<file path="config.mk">
export PLATFORM = ihp-sg13g2
export DESIGN_NAME = reg_file_cc
export DESIGN_NICKNAME = d
export VERILOG_FILES = /design/src/rtl/reg_file_cc.sv
export SDC_FILE = /design/constraint.sdc
export NUM_CORES = 1
export LEC_CHECK = 0
export ABC_AREA = 1
export ABC_CLOCK_PERIOD_IN_PS = 5100
export BUFFER_PORTS_ARGS = -buffer_cell sg13g2_buf_2
export CORE_ASPECT_RATIO = 1.5
export CORE_MARGIN = 17
export CORE_UTILIZATION = 35
export DETAILED_ROUTE_END_ITERATION = 16
export PLACE_DENSITY = 0.54
export SETUP_SLACK_MARGIN = 0.1
export SLEW_MARGIN = 20
export SYNTH_ARGS = -nofsm -noshare
export SYNTH_HDL_FRONTEND = slang
export SYNTH_SLANG_ARGS = --single-unit
</file>
<file path="constraint.sdc">
create_clock -name Clk -period 5.1 [get_ports Clk]
set_input_delay 1.02 -clock Clk [delete_from_list [all_inputs] [get_ports Clk]]
set_output_delay 1.02 -clock Clk [all_outputs]
set_load 0.05 [all_outputs]
</file>
<file path="src/rtl/reg_file_cc.sv">
// LC-3 register file R0-R7 with NZP condition codes and branch-enable register.
// Multi-hot load enables are blocked, flagged for one cycle and counted (saturating).
module reg_file_cc #(
    parameter int WIDTH  = 16,
    parameter bit BYPASS = 1'b1
) (
    input  logic             Clk,
    input  logic             Reset,
    input  logic             ld_reg1,
    input  logic             ld_reg2,
    input  logic             ld_reg3,
    input  logic             ld_reg4,
    input  logic             ld_reg5,
    input  logic             ld_reg6,
    input  logic             ld_reg7,
    input  logic             ld_reg8,
    input  logic [WIDTH-1:0] bus_in,
    input  logic [2:0]       sr1_sel,
    input  logic [2:0]       sr2_sel,
    input  logic             ld_cc,
    input  logic             ld_ben,
    input  logic [2:0]       ir_nzp,
    output logic [WIDTH-1:0] sr1_out,
    output logic [WIDTH-1:0] sr2_out,
    output logic [2:0]       nzp,
    output logic             ben,
    output logic             ld_err,
    output logic [7:0]       err_count
);

    logic [7:0]       ld_vec;
    logic [3:0]       ld_pop;
    logic [2:0]       wr_idx;
    logic             ld_one;
    logic             ld_multi;
    logic [WIDTH-1:0] regs [8];
    logic [2:0]       nzp_next;
    logic             fwd1;
    logic             fwd2;

    assign ld_vec = {ld_reg8, ld_reg7, ld_reg6, ld_reg5,
                     ld_reg4, ld_reg3, ld_reg2, ld_reg1};

    always_comb begin
        ld_pop = '0;
        wr_idx = '0;
        for (int i = 0; i < 8; i++) begin
            ld_pop = ld_pop + {3'b000, ld_vec[i]};
            if (ld_vec[i]) begin
                wr_idx = 3'(i);
            end
        end
    end

    assign ld_one   = (ld_pop == 4'd1);
    assign ld_multi = (ld_pop > 4'd1);

    always_ff @(posedge Clk or posedge Reset) begin
        if (Reset) begin
            for (int i = 0; i < 8; i++) begin
                regs[i] <= '0;
            end
        end else if (ld_one) begin
            regs[wr_idx] <= bus_in;
        end
    end

    // A write is not considered valid while reset is held, so it is not forwarded either.
    assign fwd1 = BYPASS && ld_one && !Reset && (wr_idx == sr1_sel);
    assign fwd2 = BYPASS && ld_one && !Reset && (wr_idx == sr2_sel);

    assign sr1_out = fwd1 ? bus_in : regs[sr1_sel];
    assign sr2_out = fwd2 ? bus_in : regs[sr2_sel];

    always_comb begin
        nzp_next = 3'b001;
        if (bus_in[WIDTH-1]) begin
            nzp_next = 3'b100;
        end else if (bus_in == '0) begin
            nzp_next = 3'b010;
        end
    end

    // ben samples the pre-edge nzp, so a simultaneous ld_cc does not affect it.
    always_ff @(posedge Clk or posedge Reset) begin
        if (Reset) begin
            nzp <= 3'b010;
            ben <= 1'b0;
        end else begin
            if (ld_cc) begin
                nzp <= nzp_next;
            end
            if (ld_ben) begin
                ben <= |(ir_nzp & nzp);
            end
        end
    end

    always_ff @(posedge Clk or posedge Reset) begin
        if (Reset) begin
            ld_err    <= 1'b0;
            err_count <= '0;
        end else begin
            ld_err <= ld_multi;
            if (ld_multi && (err_count != 8'hFF)) begin
                err_count <= err_count + 8'd1;
            end
        end
    end

endmodule

</file>
### Word level (Yosys, flattened, before mapping)

Index checks and enable logic that the tools add are counted.

| operators by class | value |
|---|---|
| $add $sub $neg | 8 |
| order comparisons | 5 |
| equality and inequality tests | 4 |
| mux-type cells | 20 |
| bitwise gates (word level) | 4 |
| reduce and logical (&&, ||, !) cells | 8 |

Operators with widths:

| operator | count |
|---|---|
| 128-bit bitwise mux | 1 |
| 16-bit 2-to-1 mux | 7 |
| 16-bit binary-select mux with 3-bit select | 2 |
| 16-bit demux with 3-bit select | 1 |
| 4-bit by 1-bit adder with 4-bit output | 4 |
| 16-bit logical NOT | 1 |
| 3-bit 2-to-1 mux | 5 |
| 4-bit >= comparator (second input constant) | 3 |
| 3-bit NOT with 4-bit output | 3 |
| 8-bit by 1-bit adder with 8-bit output (second input constant) | 1 |
| 8-bit != test (second input constant) | 1 |
| 3-bit equality test | 2 |
| 2-bit 2-to-1 mux | 3 |
| 1-bit logical AND | 5 |
| 3-bit by 1-bit adder with 4-bit output | 1 |
| 4-bit by 1-bit equality test with 1-bit output (second input constant) | 1 |
| 4-bit by 1-bit greater-than comparator with 1-bit output (second input constant) | 1 |
| 4-bit by 1-bit < comparator with 1-bit output (second input constant) | 1 |
| 2-bit by 1-bit adder with 3-bit output | 1 |
| 3-bit bitwise AND | 1 |
| 3-bit OR reduction | 1 |
| 1-bit by 1-bit adder with 2-bit output | 1 |
| 1-bit logical NOT | 1 |
| 1-bit 2-to-1 mux | 1 |

| word-level totals | value |
|---|---|
| register bits after elaboration | 141 |
| input port bits | 37 |
| output and inout port bits | 45 |
| logic and storage cells | 61 |

### Logic depth before layout (Yosys ltp)

Gate-level depths: netlist (run 1).

| logic depth | value |
|---|---|
| depth in word-level cells | 13 |
| depth in mapped cells | 20 |
| mapped depth without buffers | 17 |

### Worst setup path before layout (run 1)

No wires, ideal clock.

| timing path | value |
|---|---|
| kind | input-to-output |
| start | input port Reset |
| end | output port sr1_out[10] |
| data arrival time | 3.981 ns |
| path slack | 0.099 ns |
| stages | 6 |
| path buffers | 2 |
| cells stage by stage | inv_1 nand4_1 buf_2 buf_4 nand2_1 nand2_1 |

| between the ends | value |
|---|---|
| longest elaborated chain between the ends | 4 |

RTL lines:

| element | line | text |
|---|---|---|
| from (decl) | 8 | `input logic Reset,` |
| 1-bit logical NOT (no source line) | n/a |  |
| 1-bit logical AND (2 in series) | 69 | `assign fwd1 = BYPASS && ld_one && !Reset && (wr_idx == sr1_sel);` |
| 16-bit 2-to-1 mux | 72 | `assign sr1_out = fwd1 ? bus_in : regs[sr1_sel];` |
| to (decl) | 23 | `output logic [WIDTH-1:0] sr1_out,` |

No other way between the ends.

### Worst setup path after layout (run 1)

| timing path | value |
|---|---|
| start | input port ld_reg2 |
| end | output port sr1_out[1] |

| between the ends | value |
|---|---|
| longest elaborated chain between the ends | 11 |
| elaborated cells between the ends (all ways) | 19 |
| those cells by class | add/sub: 7; eq/ne: 2; mux: 8; reduce/logical: 2 |

RTL lines:

| element | line | text |
|---|---|---|
| from (decl) | 10 | `input logic ld_reg2,` |
| 1-bit by 1-bit adder with 2-bit output | 48 | `ld_pop = ld_pop + {3'b000, ld_vec[i]};` |
| 2-bit by 1-bit adder with 3-bit output | 48 |  |
| 3-bit by 1-bit adder with 4-bit output | 48 |  |
| 4-bit by 1-bit adder with 4-bit output (4 in series) | 48 |  |
| 4-bit by 1-bit equality test with 1-bit output | 55 | `assign ld_one = (ld_pop == 4'd1);` |
| 1-bit logical AND | 69 |  |
| 1-bit logical AND * | 69 |  |
| 16-bit 2-to-1 mux * | 72 |  |

Every way passes the cells marked *; elsewhere a longest branch is shown, timed or not.

==> results of run 1 <==
==> area by class of cell <==
type                       instances  area, um^2
inverter                          76         426
sequential                       141        6910
timing repair buffer             241        1900
clock buffer                      49        1500
multi-input combinational        935        7900
clock inverter                    13        70.8
fill                            3034       27400
==> power groups by stage <==
stage                     Sequential (mW)  Clock (mW)  Combinational, mW
after floorplan                      1.90           0              0.371
after global placement               1.87           0              0.577
after detailed placement             1.87           0              0.582
after CTS                            1.86        1.37              0.584
after global routing                 1.87        1.42              0.643
final                                1.86        1.36              0.583
==> tightest hold or removal path: cells and delay by family, from the launching register on <==
kind / cells / cell delay, ns
flops: 1 / 0.17
simple gates: 1 / 0.04
compound gates: 1 / 0.04
==> synthesized netlist by cell type, drive strengths merged <==
library cell and instances:
a21o 1, nand2 380, buf 117, a221oi 1, nand3 137, nand2b 2
nand3b 1, dfrbpq 141, xnor2 10, nor3 36, inv 76, o21ai 107
nand4 9, nor4 4, a21oi 132, xor2 2, a22oi 32, nor2b 4
nor2 77
==> layer usage <==
metal | share of wire (%) | wire length, um | up-vias | track usage [%]
Metal1 | - | - | 4658 | -
Metal4 | 6.7 | 3050 | 2 | 0.495
Metal3 | 39 | 17900 | 392 | 12.9
Metal5 | 0.011 | 5 | - | 0
Metal2 | 54 | 24600 | 4524 | 26.3
==> how the worst max path moves through the flow <==
stage                   to  slack [ns]  startpoint
2_1_floorplan  sr1_out[10]        1.24       Reset
3_5_place_dp    sr1_out[9]        0.84     ld_reg3
5_1_grt        sr1_out[10]        0.60     ld_reg3
3_3_place_gp    sr2_out[1]        0.92     ld_reg2
4_1_cts         sr1_out[9]        0.83     ld_reg3
6_report        sr1_out[1]        0.82     ld_reg2
==> registers in the layout, summed over array words and instances, names as in the netlist <==
signal	count
nzp	3
regs	128
ld_err	1
ben	1
err_count	8
==> cells by family (layout without fill, tap and decap cells) <==
logic type	after synthesis	count (layout)	share of synthesized area (%)
xor+xnor	12	12	1.06
buf+inv	193	379	10.2
simple gates	650	650	31.4
compound gates	273	273	15.4
flops	141	141	41.9
==> per-stage QoR <==
stage                     total power [mW]  cells  instance area (um^2)
after floorplan                       2.27   1269                 16500
after global placement                2.44   1393                 17100
after detailed placement              2.45   1393                 17100
after CTS                             3.81   1455                 18700
after global routing                  3.94   1455                 18700
final                                 3.80   1455                 18700
==> impl_metrics.csv, run 1 <==
group,metric,value,unit
sta,rsz0062_at_grt,"false",
placed_design,dpl_worst_slack,0.835,ns
power_and_ir_drop,p_leak,1780,nW
floorplan,die_x,211,um
worst_setup_path,crit_arrival,3.26,ns
floorplan,n_tap_cell,0,
worst_setup_path,startpoint_type,"input pin",
synth,synth_fp_nets,1306,
min_path,worstHoldEndpoint,"ben",
worst_setup_path,crit_top_cell,"nand3_1",
finish,fin_nets,1481,
sta,setup_viol,0,
finish,final_common_cell,"nand2_1",
run,maxCapViolCount,0,
sta,final_max_slew_viol_count,0,
power_and_ir_drop,power_switching,0.894,mW
finish,final_core_util,40.6,%
synth,seq_area_frac_synth,41.9,%
route,drcViolationCount,0,
finish,drive_above_1_share,10.9,%
worst_setup_path,cp_data_required_time,4.08,ns
worst_setup_path,critical_path_depth,16,
synth,netlist_instances,1269,
sta,drv_fanout,1,
sta,fmaxAchievable,0.234,GHz
worst_setup_path,reg2reg_slack,3.66,ns
min_path,min_path_cells,2,
clock_network,clock_latency,0.37,ns
clock_network,cts_setup_buffers,0,
power_and_ir_drop,internal_power,2.90,mW
sta,min_period_over_period,83.9,%
global_route,antenna_found_initial,0,
sta,period_minus_slack,4.28,ns
clock_network,clock_sinks,141,
route,via_count,9576,
floorplan,ios,82,
clock_network,cts-root-buf,"buf_8",
synth,synth.area.top_cells,"dfrbpq_1 42%, nand2_1 16%, nand3_1 7.5%",
min_path,hp-class,"reg -> reg",
clock_network,cts_inserted_buffers,49,
global_route,grt_pass1_vias,8974,
status,violations,"fanout limit",
synth,yosys.area.top_type_share,41.9,%
sta,tightest_slew,0.622,ns
clock_network,clk_pin_slew,0.02,ns
clock_network,cts_resized,0,
clock_network,cts_tree,"built",
worst_setup_path,r2r_start,"err_count[0]",
synth,yosys.area.top_type,"dfrbpq_1",
worst_setup_path,cp_top_family,"simple AND/OR/NAND/NOR gates",
worst_setup_path,worstPathBufferInverterCount,5,
finish,layout_common_cells,"366 x nand2_1, 159 x buf_1, 141 x dfrbpq_1",
clock_network,cts_hold_buffers,0,
worst_setup_path,worstPathCellList,"buf_2 > nand2_2 > nand3_1 > nand3_1 > nand3_1 > nand3_1 > nand2_2 > nand3_1 > nand3_1 > nor2_2 > buf_2 > buf_1 > buf_1 > nand3_1 > nand2_1 > buf_2",
power_and_ir_drop,vdd_drop_max,0.00537,V
worst_setup_path,cpMaxStageDelayCell,"nand3_1",
power_and_ir_drop,powerDensity,203,nW/um^2
finish,syn2layout_area_growth,13.5,%
power_and_ir_drop,switching_share,23.6,%
global_route,grt_pass1_wl,66700,um
worst_setup_path,end_kind,"primary output",
finish,antenna_cells,0,
route,drt_iter0_markers,655,
clock_network,h-tree-depth,5,
route,totalWireLength,45500,um
route,antenna_left,0,
global_route,grt_max_degree,17,
route,first_pass_iters,5,
route,wl_per_cell,31.3,um
floorplan,coreArea,46100,um^2
placed_design,io_buffers,81,
sta,fin_hold_ws,0.281,ns
worst_setup_path,crit_fanout,8,
synth,synth-seq-cells,141,
synth,yosys_warnings,1,
placed_design,gp_congestion,0.466,
sta,finalClockSkew,0.00173,ns
power_and_ir_drop,pwr-share-comb,15.4,%
floorplan,die_h,300,um
power_and_ir_drop,power.share.clock,35.7,%
sta,worst_slack,0.820,ns
synth,synth_area,16500,um^2
synth,avgSynthCellArea,13.0,um^2
power_and_ir_drop,seqPwrFrac,48.9,%
worst_setup_path,worstReg2RegEnd,"err_count[3]",
status,status,"complete, but fails checks",
global_route,gr-total-overflow,0,
route,drt-vias-per-instance,6.58,
floorplan,start_util,35.8,%
global_route,gr-usage-all-layers,9.50,%
worst_setup_path,critPathMaxStageDelay,0.31,ns
floorplan,dieArea,63300,um^2
floorplan,rows,69,
synth,ys_types,28,
placed_design,dp_hpwl,35900,um
min_path,hold_path.startpoint,"ben",
sta,slew_headroom,75.2,%
sta,hold_viol,0,
clock_network,cts_buffer_depth,3,
worst_setup_path,path_class,"in -> out",
worst_setup_path,reg2reg_depth,9,
sta,finalSetupTns,0,ns
No activity file was read; power rests on OpenSTA's default activity.
==> inputs of run 2 (changes only) <==
- ABC_CLOCK_PERIOD_IN_PS: 5100 -> 3800
- PLACE_DENSITY: 0.54 -> 0.56
- clock period: 5.1 -> 3.8 ns (I/O delays scaled with it)
==> impl_metrics.csv, run 2 (synthesized netlist as in run 1, its figures left out) <==
group,metric,value,unit
worst_setup_path,crit_top_cell,"nand3_1",
sta,min_period_over_period,90.0,%
sta,fmaxAchievable,0.292,GHz
worst_setup_path,worstPathCellList,"buf_2 > nand2_2 > nand3_1 > nand3_1 > nand3_1 > nand3_1 > nand2_2 > nand3_1 > nand3_1 > nor2_2 > buf_1 > nand3_1 > nand2_1 > buf_2",
global_route,grt_pass1_vias,8986,
placed_design,gp_congestion,0.461,
finish,antenna_cells,0,
power_and_ir_drop,vdd_drop_max,0.00791,V
route,drcViolationCount,0,
sta,setup_viol,0,
power_and_ir_drop,p_leak,1770,nW
clock_network,clock_sinks,141,
finish,fill_cells,3017,
worst_setup_path,cp_data_required_time,3.04,ns
global_route,antenna_found_initial,0,
route,drt_iter0_markers,696,
power_and_ir_drop,powerDensity,271,nW/um^2
floorplan,start_util,35.8,%
floorplan,rows,69,
route,wl_metal2,24000,um
sta,drv_fanout,1,
sta,finalClockSkew,0.00286,ns
min_path,min_path_cells,2,
clock_network,cts_resized,0,
finish,instances_no_fill,1464,
clock_network,cts_tree,"built",
placed_design,io_buffers,81,
sta,final_max_slew_viol_count,0,
clock_network,cts_inserted_buffers,49,
global_route,grt_pass1_wl,66700,um
finish,drive_above_1_share,11.0,%
floorplan,die_x,211,um
sta,finalSetupTns,0,ns
finish,reg.largest.list,"regs: 128 flops, err_count: 8 flops, nzp: 3 flops",
clock_network,clock_latency,0.38,ns
worst_setup_path,path_class,"in -> out",
finish,top_register,"regs",
route,first_pass_iters,4,
finish,fin_nets,1490,
finish,ff_latch_area,6910,um^2
floorplan,ios,82,
clock_network,cts_setup_buffers,0,
worst_setup_path,cpMaxStageDelayCell,"nor2_2",
sta,rsz0062_at_grt,"false",
finish,multi_input_area,7900,um^2
floorplan,coreArea,46100,um^2
worst_setup_path,startpoint_type,"input pin",
worst_setup_path,crit_arrival,2.66,ns
sta,period_minus_slack,3.42,ns
clock_network,h-tree-depth,5,
sta,slew_headroom,75.6,%
placed_design,dp_hpwl,35700,um
clock_network,cts_buffer_depth,3,
clock_network,cts_hold_buffers,0,
route,wl_metal4,3420,um
placed_design,dpl_worst_slack,0.347,ns
finish,largest_reg_flops,128,
worst_setup_path,reg2reg_depth,9,
route,wl_per_cell,30.7,um
route,antenna_left,0,
sta,hold_viol,0,
finish,final_common_cell,"nand2_1",
floorplan,die_h,300,um
status,status,"complete, but fails checks",
finish,layout_common_cells,"366 x nand2_1, 165 x buf_1, 141 x dfrbpq_1",
route,totalWireLength,44900,um
floorplan,n_tap_cell,0,
worst_setup_path,end_kind,"primary output",
global_route,gr-usage-all-layers,9.48,%
worst_setup_path,crit_fanout,8,
status,violations,"fanout limit",
worst_setup_path,critPathMaxStageDelay,0.25,ns
route,via_count,9461,
global_route,grt_max_degree,17,
run,maxCapViolCount,0,
clock_network,clk_pin_slew,0.02,ns
global_route,gr-total-overflow,0,
finish,syn2layout_area_growth,14.0,%
sta,tightest_slew,0.613,ns
min_path,hp-class,"reg -> reg",
route,drt-vias-per-instance,6.46,
clock_network,cts-root-buf,"buf_8",
placed_design,place_inst,1402,
sta,worst_slack,0.381,ns
floorplan,dieArea,63300,um^2
route,wl_metal3,17500,um
run 2: cell count changes in the layout (fill, tap and decap cells not counted):
| cell | delta |
|---|---|
| buf_4 | +2 |
| buf_2 | +1 |
| buf_1 | +6 |
run 2: layout make-up:
type | instances | area share, %
Multi-Input combinational cell | 935 | 42.0
Sequential cell | 141 | 36.8
Timing Repair Buffer | 250 | 10.5
Clock buffer | 49 | 8.01
Inverter | 76 | 2.27
Clock inverter | 13 | 0.377
run 2: critical path: cells and delay by family:
family,cells,cell delay [ns]
AND/OR/NAND/NOR,11,1.46
buffers and inverters,3,0.44
run 2: through the flow:
stage | cell area (um^2) | hold WS, ns | util (%) | total power [mW]
3_5_place_dp | 17200 | 0.282 | 37.4 | 3.29
5_1_grt | 18800 | 0.308 | 40.8 | 5.28
4_1_cts | 18800 | 0.290 | 40.8 | 5.10
6_report | 18800 | 0.287 | 40.8 | 5.09
3_3_place_gp | 17200 | 0.277 | 37.4 | 3.28
2_1_floorplan | 16500 | 0.271 | - | 3.04
run 2: final timing paths:
check,from,end,slack [ns]
hold / removal,ben,ben,0.29
max in group asynchronous,Reset,regs[5],1.80
hold reg to reg,ben,ben,0.29
setup reg to reg,err_count[0],err_count[0],2.35
min in group asynchronous,Reset,regs[108],0.89
setup / recovery,ld_reg2,sr1_out[9],0.38
run 2: power breakdown:
| group | switching [mW] | internal, mW |
|---|---|---|
| combinational | 0.529 | 0.252 |
| clock | 0.551 | 1.26 |
| sequential | 0.108 | 2.39 |
run 2: per-layer routing:
metal   up-vias  track usage, %  share of wire, %
Metal5        -               0                 0
Metal4        0           0.725               7.6
Metal3      380            12.6                39
Metal2     4387            26.2                53
Metal1     4694               -                 -
==> inputs of run 3 (changes only) <==
- CORE_ASPECT_RATIO: 1.5 -> not set
- TNS_END_PERCENT: not set -> 1
==> impl_metrics.csv, run 3 (synthesized netlist as in run 1, its figures left out) <==
group,metric,value,unit
route,antenna_left,0,
clock_network,cts_tree,"built",
global_route,grt_pass1_wl,69500,um
min_path,hp-class,"reg -> reg",
finish,final_common_cell,"nand2_1",
route,drt-vias-per-instance,6.49,
worst_setup_path,worstReg2RegEnd,"err_count[0]",
floorplan,die_x,251,um
clock_network,cts_setup_buffers,0,
clock_network,clock_sinks,141,
placed_design,place_inst,1397,
floorplan,rows,56,
global_route,gr-usage-all-layers,9.78,%
sta,drv_fanout,1,
floorplan,n_tap_cell,0,
clock_network,clk_pin_slew,0.03,ns
clock_network,cts_hold_buffers,0,
clock_network,cts_resized,0,
global_route,grt_max_degree,17,
route,totalWireLength,46600,um
sta,period_minus_slack,3.48,ns
sta,fmaxAchievable,0.287,GHz
worst_setup_path,path_class,"in -> out",
placed_design,io_buffers,81,
sta,finalClockSkew,0.00226,ns
finish,reg.largest.list,"regs: 128 flops, err_count: 8 flops, nzp: 3 flops",
clock_network,cts-root-buf,"buf_8",
worst_setup_path,r2r_start,"err_count[0]",
sta,setup_viol,0,
power_and_ir_drop,powerDensity,273,nW/um^2
clock_network,clock_latency,0.38,ns
clock_network,cts_inserted_buffers,49,
sta,fin_hold_ws,0.293,ns
finish,fin_area,18700,um^2
route,first_pass_iters,5,
finish,fin_nets,1485,
sta,min_period_over_period,91.7,%
sta,slew_headroom,74.6,%
route,drcViolationCount,0,
floorplan,dieArea,63000,um^2
floorplan,start_util,36.0,%
finish,antenna_cells,0,
worst_setup_path,crit_arrival,2.72,ns
worst_setup_path,cp_data_required_time,3.04,ns
sta,tightest_slew,0.637,ns
global_route,grt_pass1_vias,9290,
finish,top_register,"regs",
sta,rsz0062_at_grt,"false",
finish,largest_reg_flops,128,
global_route,antenna_found_initial,0,
route,via_count,9472,
status,status,"complete, but fails checks",
power_and_ir_drop,p_leak,1770,nW
finish,final_core_util,40.9,%
power_and_ir_drop,finalPower,5.12,mW
worst_setup_path,startpoint_type,"input pin",
floorplan,die_h,251,um
finish,drive_above_1_share,11.0,%
placed_design,placed_cell_area,17200,um^2
status,violations,"fanout limit",
placed_design,dpl_worst_slack,0.361,ns
run,maxCapViolCount,0,
global_route,gr-total-overflow,0,
placed_design,dp_hpwl,36600,um
clock_network,cts_buffer_depth,3,
route,drt_iter0_markers,742,
worst_setup_path,crit_fanout,8,
finish,layout_common_cells,"366 x nand2_1, 161 x buf_1, 141 x dfrbpq_1",
min_path,min_path_cells,2,
worst_setup_path,end_kind,"primary output",
finish,syn2layout_area_growth,13.7,%
power_and_ir_drop,vdd_drop_max,0.00800,V
floorplan,coreArea,45800,um^2
min_path,hold_path.startpoint,"regs[58]",
floorplan,ios,82,
min_path,worstHoldEndpoint,"regs[58]",
placed_design,gp_congestion,0.515,
route,wl_per_cell,32.0,um
clock_network,h-tree-depth,5,
finish,instances_no_fill,1459,
sta,final_max_slew_viol_count,0,
sta,worst_slack,0.315,ns
sta,hold_viol,0,
sta,finalSetupTns,0,ns
worst_setup_path,reg2reg_depth,9,
worst_setup_path,reg2reg_slack,2.40,ns
==> run 3: cell count changes in the layout (fill, tap and decap cells not counted), sizes merged <==
cell,before,now
buf,299,294
==> run 3: power breakdown <==
group | switching (mW) | internal, mW
registers | 0.109 | 2.38
clock network | 0.574 | 1.26
logic | 0.540 | 0.251
total | 1.22 | 3.89
==> run 3: final cells by class <==
class,instances,area (um^2)
clock buffers,49,1500
clock inverters,13,70.8
fillers,2946,27100
inverters,76,426
multi-input cells,935,7900
flip-flops and latches,141,6910
repair buffers,245,1940
==> run 3: worst max-delay path by stage <==
stage	start	cells past startpoint	endpoint	slack, ns
4_1_cts	ld_reg2	15	sr2_out[1]	0.37
3_5_place_dp	ld_reg2	15	sr2_out[1]	0.36
5_1_grt	ld_reg2	15	sr2_out[15]	0.13
2_1_floorplan	Reset	6	sr1_out[10]	0.46
6_report	ld_reg2	15	sr2_out[1]	0.32
3_3_place_gp	ld_reg2	15	sr2_out[1]	0.41
==> run 3: routing by layer <==
| layer | vias to the layer above | track usage (%) | routed length (um) | part of all wire [%] |
|---|---|---|---|---|
| Metal5 | - | 0 | 108 | 0.23 |
| Metal4 | 11 | 0.248 | 2430 | 5.2 |
| Metal3 | 338 | 16.3 | 21600 | 46 |
| Metal2 | 4459 | 23.2 | 22500 | 48 |
| Metal1 | 4664 | - | - | - |
==> run 3: worst max-delay path, cell delays in order <==
cell     delay, ns
buf_2         0.08
nand2_2       0.04
nand3_1       0.12
nand3_1       0.10
nand3_1       0.14
nand3_1       0.11
nand2_2       0.08
nand3_1       0.14
nand3_1       0.15
nor2_2        0.21
buf_1         0.22
buf_1         0.22
nand3_1       0.10
nand2_1       0.08
buf_2         0.16
